## config.mk

```make
export PLATFORM = ihp-sg13g2
export DESIGN_NAME = half_adder_design_flat
export DESIGN_NICKNAME = d
export VERILOG_FILES = /design/src/rtl/half_adder_design_if.sv /design/src/rtl/half_adder_design.sv /design/src/flat_wrapper.sv
export SDC_FILE = /design/constraint.sdc
export NUM_CORES = 1
export LEC_CHECK = 0
export CAP_MARGIN = 5
export CELL_PAD_IN_SITES_DETAIL_PLACEMENT = 1
export CELL_PAD_IN_SITES_GLOBAL_PLACEMENT = 2
export CORE_ASPECT_RATIO = 0.8
export CORE_MARGIN = 18
export CORE_UTILIZATION = 40
export CTS_CLUSTER_DIAMETER = 100
export CTS_CLUSTER_SIZE = 7
export DETAILED_ROUTE_END_ITERATION = 10
export DONT_BUFFER_PORTS = 1
export HOLD_SLACK_MARGIN = 0.02
export PLACE_DENSITY_LB_ADDON = 0.1
export SLEW_MARGIN = 0
export SYNTH_ARGS = -nofsm -noshare
export SYNTH_HDL_FRONTEND = slang
export SYNTH_SLANG_ARGS = --single-unit
```

## constraint.sdc

```tcl
create_clock -name clk -period 1.2 [get_ports clk]
set_input_delay 0.24 -clock clk [delete_from_list [all_inputs] [get_ports clk]]
set_output_delay 0.24 -clock clk [all_outputs]
set_load 0.02 [all_outputs]
```

## src/rtl/half_adder_design_if.sv

```systemverilog
// Bus bundle for half_adder_design: operands, qualifiers, results and usage counters.
// The master modport drives operands; the slave modport is the adder itself.
interface half_adder_design_if #(
    parameter int WIDTH = 1,
    parameter int CNT_W = 16
);
    logic [WIDTH-1:0] a;
    logic [WIDTH-1:0] b;
    logic             in_valid;
    logic             cnt_clr;
    logic [WIDTH-1:0] sum;
    logic [WIDTH-1:0] carry;
    logic             out_valid;
    logic [CNT_W-1:0] op_count;
    logic [CNT_W-1:0] carry_count;

    modport master (
        output a, b, in_valid, cnt_clr,
        input  sum, carry, out_valid, op_count, carry_count
    );

    modport slave (
        input  a, b, in_valid, cnt_clr,
        output sum, carry, out_valid, op_count, carry_count
    );
endinterface

```

## src/rtl/half_adder_design.sv

```systemverilog
// Bit-parallel half adder (independent lanes) with optional output register stage
// and saturating operation / carry-event counters.
module half_adder_design #(
    parameter int WIDTH      = 1,
    parameter int CNT_W      = 16,
    parameter int REGISTERED = 1
) (
    input logic               clk,
    input logic               rst_n,
    half_adder_design_if.slave bus
);
    localparam logic [CNT_W-1:0] CNT_MAX = '1;

    logic [WIDTH-1:0] w_sum;
    logic [WIDTH-1:0] w_carry;
    logic             w_accept;
    logic             w_any_carry;

    assign w_sum       = bus.a ^ bus.b;
    assign w_carry     = bus.a & bus.b;
    assign w_accept    = bus.in_valid;
    assign w_any_carry = |w_carry;

    generate
        if (REGISTERED != 0) begin : g_reg
            logic [WIDTH-1:0] r_sum;
            logic [WIDTH-1:0] r_carry;
            logic             r_out_valid;

            // NOTE: sequential state uses non-blocking assignments so every register
            // samples the pre-edge values regardless of statement order.
            always_ff @(posedge clk or negedge rst_n) begin
                if (!rst_n) begin
                    r_sum       <= '0;
                    r_carry     <= '0;
                    r_out_valid <= 1'b0;
                end else begin
                    r_out_valid <= w_accept;
                    if (w_accept) begin
                        r_sum   <= w_sum;
                        r_carry <= w_carry;
                    end
                end
            end

            assign bus.sum       = r_sum;
            assign bus.carry     = r_carry;
            assign bus.out_valid = r_out_valid;
        end else begin : g_comb
            // Reset still forces the outputs low so both build options look alike in reset.
            assign bus.sum       = rst_n ? w_sum   : '0;
            assign bus.carry     = rst_n ? w_carry : '0;
            assign bus.out_valid = rst_n & bus.in_valid;
        end
    endgenerate

    logic [CNT_W-1:0] r_op_count;
    logic [CNT_W-1:0] r_carry_count;

    // Clear beats increment; idle cycles never look at a/b, so X there is harmless.
    always_ff @(posedge clk or negedge rst_n) begin
        if (!rst_n) begin
            r_op_count    <= '0;
            r_carry_count <= '0;
        end else if (bus.cnt_clr) begin
            r_op_count    <= '0;
            r_carry_count <= '0;
        end else if (w_accept) begin
            if (r_op_count != CNT_MAX) begin
                r_op_count <= r_op_count + CNT_W'(1);
            end
            if (w_any_carry && (r_carry_count != CNT_MAX)) begin
                r_carry_count <= r_carry_count + CNT_W'(1);
            end
        end
    end

    assign bus.op_count    = r_op_count;
    assign bus.carry_count = r_carry_count;
endmodule

```

## src/flat_wrapper.sv

```systemverilog
// flat-port wrapper written by rule: the top's interface ports become plain ports
module half_adder_design_flat 
#(
    parameter int WIDTH      = 1,
    parameter int CNT_W      = 16,
    parameter int REGISTERED = 1
)
  (clk, rst_n, bus_a, bus_b, bus_in_valid, bus_cnt_clr, bus_sum, bus_carry, bus_out_valid, bus_op_count, bus_carry_count);
  half_adder_design_if #(.WIDTH(WIDTH), .CNT_W(CNT_W)) bus_i ();
  input logic clk;
  input logic rst_n;
  input wire logic [$bits(bus_i.a)-1:0] bus_a;
  input wire logic [$bits(bus_i.b)-1:0] bus_b;
  input wire logic [$bits(bus_i.in_valid)-1:0] bus_in_valid;
  input wire logic [$bits(bus_i.cnt_clr)-1:0] bus_cnt_clr;
  output wire logic [$bits(bus_i.sum)-1:0] bus_sum;
  output wire logic [$bits(bus_i.carry)-1:0] bus_carry;
  output wire logic [$bits(bus_i.out_valid)-1:0] bus_out_valid;
  output wire logic [$bits(bus_i.op_count)-1:0] bus_op_count;
  output wire logic [$bits(bus_i.carry_count)-1:0] bus_carry_count;
  assign bus_i.a = bus_a;
  assign bus_i.b = bus_b;
  assign bus_i.in_valid = bus_in_valid;
  assign bus_i.cnt_clr = bus_cnt_clr;
  assign bus_sum = bus_i.sum;
  assign bus_carry = bus_i.carry;
  assign bus_out_valid = bus_i.out_valid;
  assign bus_op_count = bus_i.op_count;
  assign bus_carry_count = bus_i.carry_count;
  half_adder_design #(.WIDTH(WIDTH), .CNT_W(CNT_W), .REGISTERED(REGISTERED)) u_core (.clk(clk), .rst_n(rst_n), .bus(bus_i));
endmodule
```

* Yosys cells after proc, flatten, opt, wreduce, memory -nomap -nowiden
Cells that the tools add are included.
** Operators by class
- Muxes and demuxes :: 6
- Equality and inequality tests :: 2
- Add/subtract/negate cells :: 2
- Bitwise operators :: 2
- Reductions and logical operators :: 6
** Operator list (count)
- $mux 16 :: 6
- $add 16x1->16 const B :: 2
- $ne 16x16->1 const B :: 2
- $reduce_bool 2->1 :: 3
- $reduce_and 2->1 :: 2
- $and 1x1->1 :: 1
- $logic_and 1x1->1 :: 1
- $xor 1x1->1 :: 1
** Storage, ports and cells
- Output and inout bits :: 35
- Flip-flop bits (word level) :: 35
- Bits of input ports :: 6

* Logic depth before layout (Yosys ltp)
Gate-level depths: netlist of the first run.
- Depth after elaboration :: 5
- Depth in mapped cells :: 5
- Mapped depth without buffers :: 4

* Worst setup path before layout of the first run
No wires, ideal clock.
- Kind :: reg2reg
- From :: reg u_core.r_carry_count[2] (netlist: u_core.bus.carry_count[2])
- To :: reg u_core.r_carry_count[12] (netlist: u_core.bus.carry_count[12])
- Setup slack :: 101 ps
- Data required time :: 1078 ps
- Setup time :: 122 ps
- Cell stages (with the launch flop) :: 5
- Data arrival time :: 978 ps
- Buffers on the path :: 0
- Period minus slack after synthesis :: 1099 ps
- Path through :: dfrbpq_1 and4_1 nand4_1 nor3_1 mux2_1
** On the way
- Longest elaborated chain between the ends :: 4
- Elaborated cells between the ends (all ways) :: 8
** Ends and longest elaborated chain
- start, declared :: line half_adder_design.sv:58 : logic [CNT_W-1:0] r_carry_count;
- start signal, assigned :: line half_adder_design.sv:73 : r_carry_count <= r_carry_count + CNT_W'(1);
- $add 16x1->16 / $ne 16x16->1 (equally long branches) :: line half_adder_design.sv:73, half_adder_design.sv:72
- $mux 16 / $logic_and 1x1->1 (equally long branches) :: line half_adder_design.sv:72 : if (w_any_carry && (r_carry_count != CNT_MAX)) begin
- $mux 16 / $reduce_bool 2->1 (equally long branches)
- $mux 16 / $reduce_and 2->1 (equally long branches)
Several ways; a longest one is shown, not always the timed one. The select of a mux whose other input is x is not followed.
A chain may end at the register's enable or synchronous reset.

* Worst setup path after layout of the first run
- From :: reg u_core.r_carry_count[3] (netlist: u_core.bus.carry_count[3])
- To :: reg u_core.r_carry_count[10] (netlist: u_core.bus.carry_count[10])
Same word-level chain as after synthesis.

==> results of run 1 <==
[layer usage]
| metal | wire length (um) | GRT usage, % | up-vias |
|---|---|---|---|
| Metal1 | - | - | 860 |
| Metal2 | 3700 | 15.9 | 770 |
| Metal3 | 3530 | 10.9 | 23 |
| Metal4 | 196 | 0 | 0 |
| Metal5 | 0 | 0 | - |
[metrics by stage]
step / setup TNS [ps] / worst slack, ps / instance area [sq um] / power, mW
after global routing: -8.06 / -8.06 / 3790 / 2.29
after floorplan: 0 / 101 / 3330 / 1.65
after global placement: 0 / 76.1 / 3570 / 1.65
final: 0 / 72.5 / 3790 / 2.21
after CTS: 0 / 32.8 / 3730 / 2.23
after detailed placement: 0 / 27.4 / 3570 / 1.66
[final timing paths]
kind	start	slack, ps	cells after the start	endpoint
setup / recovery	u_core.bus.carry_count[3]	70	4	u_core.bus.carry_count[10]
hold / removal	bus_cnt_clr	70	1	u_core.bus.op_count[15]
setup reg to reg	u_core.bus.carry_count[3]	70	4	u_core.bus.carry_count[10]
hold reg to reg	u_core.bus.carry_count[3]	320	2	u_core.bus.carry_count[3]
max in group asynchronous	rst_n	1050	0	u_core.bus.carry
min in group asynchronous	rst_n	110	0	u_core.bus.carry_count[13]
[state kept, by name, indices dropped and copies added (netlist names)]
name / flops
u_core.bus.sum: 1
u_core.bus.carry_count: 16
u_core.bus.carry: 1
u_core.bus.out_valid: 1
u_core.bus.op_count: 16
[what timing repair did]
action,in CTS,in global routing
setup endpoints to repair,0,6
gates resized for setup,0,1
hold buffers,0,1
hold endpoints to repair,0,1
setup buffers,0,5
[cell families after synthesis]
kind of cell	count (synthesis)
flops	35
compound gates	33
mux	11
xor+xnor	1
simple gates	105
buf+inv	15
[area by class of cell]
class	instances	share of cell area, %
clock buffer	9	3.45
clock inverter	5	0.718
inverter	8	1.15
multi-input combinational	150	40.3
sequential	35	45.3
timing repair buffer	46	9.10
[cells in the final DEF (no fill, tap or decap)]
cell           Yosys  layout
buf_1              6      44
dfrbpq_1          35      35
a21oi_1           22      22
nor2_1            22      22
nor3_1            17      16
inv_1              8      13
nand3_1           11      11
nor2b_1           11      11
mux2_1            11      11
o21ai_1           10      10
nand2_1            9       9
nand4_1            9       9
buf_4              0       9
nor4_1             7       7
and2_1             6       6
nor3_2             3       4
and4_1             3       3
and3_1             3       3
nor4_2             1       1
and4_2             1       1
a221oi_1           1       1
or4_1              1       1
xnor2_1            1       1
nand2_2            1       1
dlygate4sd3_1      0       1
buf_2              1       1
[power by group through the flow]
stage          clock (mW)  combinational [mW]  sequential [mW]
2_1_floorplan           0              0.0264             1.62
3_3_place_gp            0              0.0330             1.62
3_5_place_dp            0              0.0355             1.62
4_1_cts             0.592              0.0357             1.60
5_1_grt             0.645              0.0419             1.60
6_report            0.574              0.0373             1.60
==> impl_metrics.env, run 1 <==
export IMPL_multi_input_comb_area_sq_mm=0.00153
export IMPL_grt_pass1_vias=1688
export IMPL_synth_compound_area_share_pct=9.15
export IMPL_clkTransAtPathRegs_ps=40
export IMPL_worstPathArrival_ps=1230
export IMPL_max_slew_margin_pct=89.7
export IMPL_yosys_warnings=1
export IMPL_slew_viol_final=0
export IMPL_path_cells="and4_1, nand4_1, nor3_1, mux2_1"
export IMPL_clock_power_share_pct=25.9
export IMPL_layout_cells_non_filler=253
export IMPL_min_path_type="in2reg"
export IMPL_crit_path_top_delay_cell="and4_1"
export IMPL_crit_type="reg2reg"
export IMPL_firstDrtPassIters=6
export IMPL_grt_max_degree=37
export IMPL_synth_cells=200
export IMPL_io_pins=41
export IMPL_cp_max_fo=5
export IMPL_post_drt_wl_per_cell_um=29.3
export IMPL_crit_path_end_kind="flop"
export IMPL_drive_above_1_share_pct=6.72
export IMPL_synth_area_leaders="dfrbpq_1 51%, a21oi_1 6.0%, mux2_1 6.0%, nor2_1 4.8%, nor3_1 4.6%"
export IMPL_finalCritPeriodShare_pct=94.0
export IMPL_combPwrFrac_pct=1.7
export IMPL_finalSetupViolCount=0
export IMPL_utilization_pct=46.9
export IMPL_yosysMostFrequentCell="dfrbpq_1"
export IMPL_synthesis_area_sq_mm=0.00333
export IMPL_htreeDepth=3
export IMPL_max_clock_freq_ghz=0.887
export IMPL_syn_area_per_cell_sq_um=16.7
export IMPL_ant_nets=0
export IMPL_routed_wl_um=7420
export IMPL_area_delta_synth_final_pct=13.7
export IMPL_cpLargestDelayFamily="simple AND/OR/NAND/NOR gates"
export IMPL_synth_mux_area_share_pct=5.99
export IMPL_syn_num_nets=206
export IMPL_cts_max_path_buffers=2
export IMPL_clk_insertion_delay_late_ps=220
export IMPL_cts_inserted_buffers=9
export IMPL_crit_required_ps=1310
export IMPL_skew_ps=4.86
export IMPL_vias=1653
export IMPL_yosysSeqAreaShare_pct=51.5
export IMPL_grt_overflow=0
export IMPL_switching_share_pct=14.5
export IMPL_grt_usage_pct=6.56
export IMPL_worstSetupStartpointType="flop"
export IMPL_antenna_cells=0
export IMPL_ir_worst_vdd_mv=5.19
export IMPL_worst_pin_slew_ps=258
export IMPL_finalCriticalPeriod_ps=1130
export IMPL_place_gp_congestion=0.499
export IMPL_cap_viol_max_count=0
export IMPL_port_buffers=0
export IMPL_register_area_sq_mm=0.00171
export IMPL_die_w_um=138
export IMPL_drc=0
export IMPL_critPathBufInv=0
export IMPL_antenna_found_initial=0
export IMPL_rsz0062_at_grt="true"
export IMPL_taps=0
export IMPL_switching_power_mw=0.321
export IMPL_synth_common_cells="35 x dfrbpq_1, 22 x a21oi_1, 22 x nor2_1"
export IMPL_synthFlopType="dfrbpq_1"
export IMPL_synth_comb_area_leader="simple AND/OR/NAND/NOR gates"
export IMPL_power_internal_mw=1.89
export IMPL_die_h_um=118
export IMPL_vias_per_cell=6.53
export IMPL_cts_tree="done"
export IMPL_finalHoldViolCount=0
export IMPL_drtIter0Drc=109
export IMPL_yosys_area_share_simple_pct=30.1
export IMPL_dieArea_sq_mm=0.0162
export IMPL_rows=21
export IMPL_drv_fanout=0
export IMPL_final_nets=256
export IMPL_slowest_delay_ps=240
export IMPL_place_inst=233
export IMPL_synth_seq_cells=35
export IMPL_cts_root_buffer_cell="buf_4"
export IMPL_hold_slack_ps=69.5
export IMPL_p_seq_share_pct=72.4
export IMPL_synth_area_leader_cell="dfrbpq_1"
export IMPL_grt_pass1_wl_um=11700
export IMPL_cts_sinks=35
export IMPL_dpl_hpwl_um=5560
export IMPL_yosysTopAreaCellShare_pct=51.5
export IMPL_synthDistinctLibCells=24
export IMPL_status="completed"
export IMPL_power_leakage_nw=259
export IMPL_core_area_sq_mm=0.00808
export IMPL_power_density_mw_per_mm2=584
export IMPL_floorplan_initialDensity_pct=41.2
export IMPL_final_fill_count=559
export IMPL_synth_xor_area_share_pct=0.436
Power figures use the tool's default switching activity.
==> inputs of run 2 (changes only) <==
MAX_ROUTING_LAYER = Metal4   (was not set)
==> run 2 against run 1 <==
First-iteration DRC count decreased by 2.8%. Total power increased by 0.18%. Sequential share of layout area decreased by 0.13 points. Combinational power about the same. Cell area increased by 0.29%. Critical path type unchanged.
==> impl_metrics.env, run 2 (same netlist as run 1, synthesis figures left out) <==
export IMPL_rows=21
export IMPL_io_pins=41
export IMPL_antenna_found_initial=0
export IMPL_worst_pin_slew_ps=246
export IMPL_clkTransAtPathRegs_ps=40
export IMPL_layout_cells_non_filler=254
export IMPL_vias=1654
export IMPL_drive_above_1_share_pct=7.48
export IMPL_area_delta_synth_final_pct=14.1
export IMPL_place_inst=233
export IMPL_place_gp_congestion=0.617
export IMPL_crit_required_ps=1310
export IMPL_antenna_cells=0
export IMPL_grt_util_metal4_pct=0
export IMPL_final_nets=257
export IMPL_fin_ws_ps=62.4
export IMPL_final_common_cell="buf_1"
export IMPL_path_cells="and4_1, nand4_1, nor3_1, mux2_1"
export IMPL_dpl_hpwl_um=5560
export IMPL_grt_pass1_wl_um=11700
export IMPL_finalCriticalPeriod_ps=1140
export IMPL_firstDrtPassIters=4
export IMPL_cts_max_path_buffers=2
export IMPL_slowest_delay_ps=240
export IMPL_htreeDepth=3
export IMPL_cpLargestDelayFamily="simple AND/OR/NAND/NOR gates"
export IMPL_critPathBufInv=0
export IMPL_status="completed"
export IMPL_routed_wl_um=7460
export IMPL_clk_insertion_delay_late_ps=220
export IMPL_grt_max_degree=37
export IMPL_crit_type="reg2reg"
export IMPL_reg2reg_setup_slack_ps=60
export IMPL_skew_ps=4.65
export IMPL_finalHoldViolCount=0
export IMPL_max_clock_freq_ghz=0.879
export IMPL_die_w_um=138
export IMPL_crit_path_end_kind="flop"
export IMPL_worstSetupStartpointType="flop"
export IMPL_multi_input_comb_area_sq_mm=0.00153
export IMPL_grtUsagemetal3_pct=10.9
export IMPL_vias_per_cell=6.51
export IMPL_taps=0
export IMPL_drv_fanout=0
export IMPL_crit_path_top_delay_cell="and4_1"
export IMPL_max_slew_margin_pct=90.2
export IMPL_ir_worst_vdd_mv=5.19
export IMPL_die_h_um=118
export IMPL_drc=0
export IMPL_worstPathArrival_ps=1250
export IMPL_grt_overflow=0
export IMPL_post_drt_wl_per_cell_um=29.4
export IMPL_register_area_sq_mm=0.00171
export IMPL_floorplan_initialDensity_pct=41.2
export IMPL_min_path_type="in2reg"
export IMPL_cp_max_fo=5
export IMPL_ant_nets=0
export IMPL_cts_sinks=35
export IMPL_mostFrequentLayoutCells="43 x buf_1, 35 x dfrbpq_1, 22 x a21oi_1, 22 x nor2_1, 16 x nor3_1"
export IMPL_core_area_sq_mm=0.00808
export IMPL_cts_inserted_buffers=9
export IMPL_finalCritPeriodShare_pct=94.8
export IMPL_power_leakage_nw=257
export IMPL_final_fill_count=563
export IMPL_utilization_pct=47.0
export IMPL_dp_slack_ps=27.4
export IMPL_use_metal2_pct=16.0
export IMPL_tns_ps=0
export IMPL_cts_tree="done"
export IMPL_drtIter0Drc=106
export IMPL_cts_root_buffer_cell="buf_4"
export IMPL_grt_usage_pct=9.16
export IMPL_power_density_mw_per_mm2=583
export IMPL_dieArea_sq_mm=0.0162
export IMPL_slew_viol_final=0
export IMPL_busiest_layer="Metal2"
export IMPL_rsz0062_at_grt="true"
export IMPL_cap_viol_max_count=0
export IMPL_finalSetupViolCount=0
export IMPL_grt_pass1_vias=1691
export IMPL_port_buffers=0
-- run 2: cell types whose count changed in the layout (fill, tap and decap cells not counted) --
cell	delta
buf_1	-1
buf_2	+2
-- run 2: metrics by stage --
step / hold slack, ps / total power [mW] / cell area, sq um
floorplan: 272 / 1.65 / 3330
global placement: 275 / 1.65 / 3570
detailed placement: 276 / 1.66 / 3570
CTS: 35.5 / 2.23 / 3730
global route: 65.2 / 2.28 / 3800
finish: 66.7 / 2.22 / 3800
-- run 2: what timing repair did --
action / CTS / global route
setup buffers: 0 / 6
setup endpoints to repair: 0 / 8
resized for setup: 0 / 1
endpoints found under the hold margin: 0 / 1
hold buffers: 0 / 1
-- run 2: final cells by class --
| type | instances | share of cell area, % |
|---|---|---|
| flip-flops and latches | 35 | 45.1 |
| multi-input cells | 150 | 40.2 |
| repair buffers | 47 | 9.36 |
| clock buffers | 9 | 3.44 |
| inverters | 8 | 1.15 |
| clock inverters | 5 | 0.716 |
-- run 2: worst paths after layout --
path / startpoint / end / depth (start not counted)
setup reg to reg: u_core.bus.carry_count[3] / u_core.bus.carry_count[10] / 4
min in group asynchronous: rst_n / u_core.bus.carry_count[13] / 0
setup / recovery: u_core.bus.carry_count[3] / u_core.bus.carry_count[10] / 4
max in group asynchronous: rst_n / u_core.bus.out_valid / 0
hold reg to reg: u_core.bus.carry_count[3] / u_core.bus.carry_count[3] / 2
hold / removal: bus_cnt_clr / u_core.bus.op_count[15] / 1
-- run 2: worst register-to-register path, stage by stage (launching register included) --
cell and delay [ps]:
dfrbpq_1 210, and4_1 240, nand4_1 220, nor3_1 170, mux2_1 190
-- run 2: report_power, final --
part	total [mW]	internal, mW	switching, mW
logic	0.0374	0.0132	0.0242
registers	1.60	1.59	0.0106
clock network	0.578	0.287	0.290
-- run 2: layer usage --
metal / up-vias / routed length [um]
Metal1: 859 / -
Metal5: - / 0
Metal2: 780 / 3810
Metal4: 0 / 97
Metal3: 15 / 3550
==> inputs of run 3 (changes only) <==
CORE_UTILIZATION = 45   (was 40)
CTS_BUF_LIST = sg13g2_buf_8   (was not set)
clock period = 1.4 ns   (was 1.2 ns; I/O delays follow)
==> run 3 against run 2 <==
First-iteration DRC count is 38% lower. Clock skew is 1.3 ps lower. Setup slack better by 110 ps.
==> impl_metrics.env, run 3 (same netlist as run 1, synthesis figures left out) <==
export IMPL_status="completed"
export IMPL_cts_root_buffer_cell="buf_8"
export IMPL_grt_pass1_wl_um=11400
export IMPL_drive_above_1_share_pct=6.47
export IMPL_ctsResizeCount=0
export IMPL_dp_slack_ps=158
export IMPL_drtIter0Drc=66
export IMPL_power_density_mw_per_mm2=588
export IMPL_worst_pin_slew_ps=316
export IMPL_final_nets=235
export IMPL_antenna_cells=0
export IMPL_crit_type="reg2reg"
export IMPL_cts_tree="done"
export IMPL_max_clock_freq_ghz=0.815
export IMPL_taps=0
export IMPL_floorplan_initialDensity_pct=46.1
export IMPL_rr_startpoint="u_core.bus.carry_count[4]"
export IMPL_dieArea_sq_mm=0.0149
export IMPL_post_drt_wl_per_cell_um=30.8
export IMPL_skew_ps=3.40
export IMPL_fin_ws_ps=174
export IMPL_place_gp_congestion=0.618
export IMPL_slew_viol_final=0
export IMPL_drv_fanout=0
export IMPL_io_pins=41
export IMPL_power_leakage_nw=214
export IMPL_vias=1565
export IMPL_ant_nets=0
export IMPL_crit_top_cell="nand3_1"
export IMPL_die_w_um=132
export IMPL_rsz0062_at_grt="false"
export IMPL_tns_ps=0
export IMPL_finalCriticalPeriod_ps=1230
export IMPL_final_common_cell="dfrbpq_1"
export IMPL_vias_per_cell=6.75
export IMPL_hold_end="u_core.bus.out_valid"
export IMPL_finalSetupViolCount=0
export IMPL_path_cells="nand3_1, nor3_1, nand3_1, a221oi_1"
export IMPL_ir_worst_vdd_mv=3.20
export IMPL_drc=0
export IMPL_clk_insertion_delay_late_ps=170
export IMPL_cts_setup_buffers=0
export IMPL_min_delay_path_depth=0
export IMPL_routed_wl_um=7150
export IMPL_reg2reg_setup_slack_ps=170
export IMPL_grt_pass1_vias=1669
export IMPL_cts_max_path_buffers=2
export IMPL_grt_overflow=0
export IMPL_port_buffers=0
export IMPL_crit_start="u_core.bus.carry_count[4]"
export IMPL_crit_path_end_kind="flop"
export IMPL_min_path_type="in2reg"
export IMPL_grt_max_degree=37
export IMPL_slowest_delay_ps=310
export IMPL_final_fill_count=476
export IMPL_dr_wl_metal3_um=3300
export IMPL_max_slew_margin_pct=87.4
export IMPL_finalHoldViolCount=0
export IMPL_metal4_length_um=84
export IMPL_cap_viol_max_count=0
export IMPL_clkTransAtPathRegs_ps=30
export IMPL_antenna_found_initial=0
export IMPL_grt_usage_pct=9.88
export IMPL_firstDrtPassIters=4
export IMPL_worstPathArrival_ps=1260
export IMPL_dpl_hpwl_um=5370
export IMPL_reg2reg_to="u_core.bus.carry_count[14]"
export IMPL_mostFrequentLayoutCells="35 x dfrbpq_1, 25 x buf_1, 22 x a21oi_1, 22 x nor2_1, 17 x nor3_1"
export IMPL_cts_inserted_buffers=9
export IMPL_crit_required_ps=1430
export IMPL_core_area_sq_mm=0.00722
export IMPL_reg2reg_depth=4
export IMPL_crit_path_top_delay_cell="nor3_1"
export IMPL_die_h_um=113
export IMPL_finalCritPeriodShare_pct=87.6
export IMPL_worstSetupStartpointType="flop"
export IMPL_rows=20
export IMPL_cts_sinks=35
export IMPL_cts_hold_buf=0
export IMPL_htreeDepth=3
export IMPL_wl_metal2_um=3770
export IMPL_area_delta_synth_final_pct=11.1
export IMPL_worstHoldStart="bus_in_valid"
export IMPL_cp_max_fo=7
==> run 3: changes by cell type in the layout (fill, tap and decap cells not counted) <==
cell and change:
buf_1 -18, buf_2 -3, buf_4 -9, buf_8 +9, dlygate4sd3_1 -1, nor3_1 +1, nor3_2 -1
==> run 3: final cells by class <==
| type | instances | area (sq um) | area share [%] |
|---|---|---|---|
| clock buffer | 9 | 212 | 5.74 |
| timing repair buffer | 25 | 181 | 4.90 |
| multi-input combinational | 150 | 1520 | 41.1 |
| clock inverter | 5 | 27.2 | 0.736 |
| inverter | 8 | 43.5 | 1.18 |
| sequential | 35 | 1710 | 46.3 |
==> run 3: layer usage <==
layer | vias to the layer above | part of all wire [%] | track usage, %
Metal4 | 0 | 1.2 | 0
Metal2 | 730 | 53 | 17.8
Metal3 | 21 | 46 | 11.3
Metal1 | 814 | - | -
Metal5 | - | 0 | -
==> run 3: worst max path at each step <==
stage | to | slack [ps] | cells past startpoint
after floorplan | u_core.bus.carry_count[12] | 300 | 4
after global placement | u_core.bus.carry_count[10] | 220 | 4
after detailed placement | u_core.bus.carry_count[14] | 160 | 4
after CTS | u_core.bus.carry_count[14] | 140 | 4
after global routing | u_core.bus.carry_count[14] | 40 | 4
final | u_core.bus.carry_count[14] | 170 | 4
==> run 3: worst max-delay path, delay by kind of cell, from the launching register on <==
family             cells  cell delay [ps]
and+or+nand+nor        3              640
DFF                    1              290
AOI/OAI and AO/OA      1              160
==> run 3: through the flow <==
stage	total power [mW]	std cells	util, %	hold WS, ps	area [sq um]
after CTS	2.19	232	51.2	131	3700
after global placement	1.42	218	47.9	312	3460
final	2.17	232	51.2	138	3700
after detailed placement	1.42	218	47.9	315	3460
after global routing	2.25	232	51.2	119	3700
after floorplan	1.41	200	-	312	3330
==> run 3: report_power, final <==
| part | switching, mW | total [mW] | internal [mW] |
|---|---|---|---|
| logic | 0.0208 | 0.0303 | 0.00950 |
| registers | 0.00899 | 1.38 | 1.37 |
| clock network | 0.285 | 0.767 | 0.482 |
| total | 0.314 | 2.17 | 1.86 |
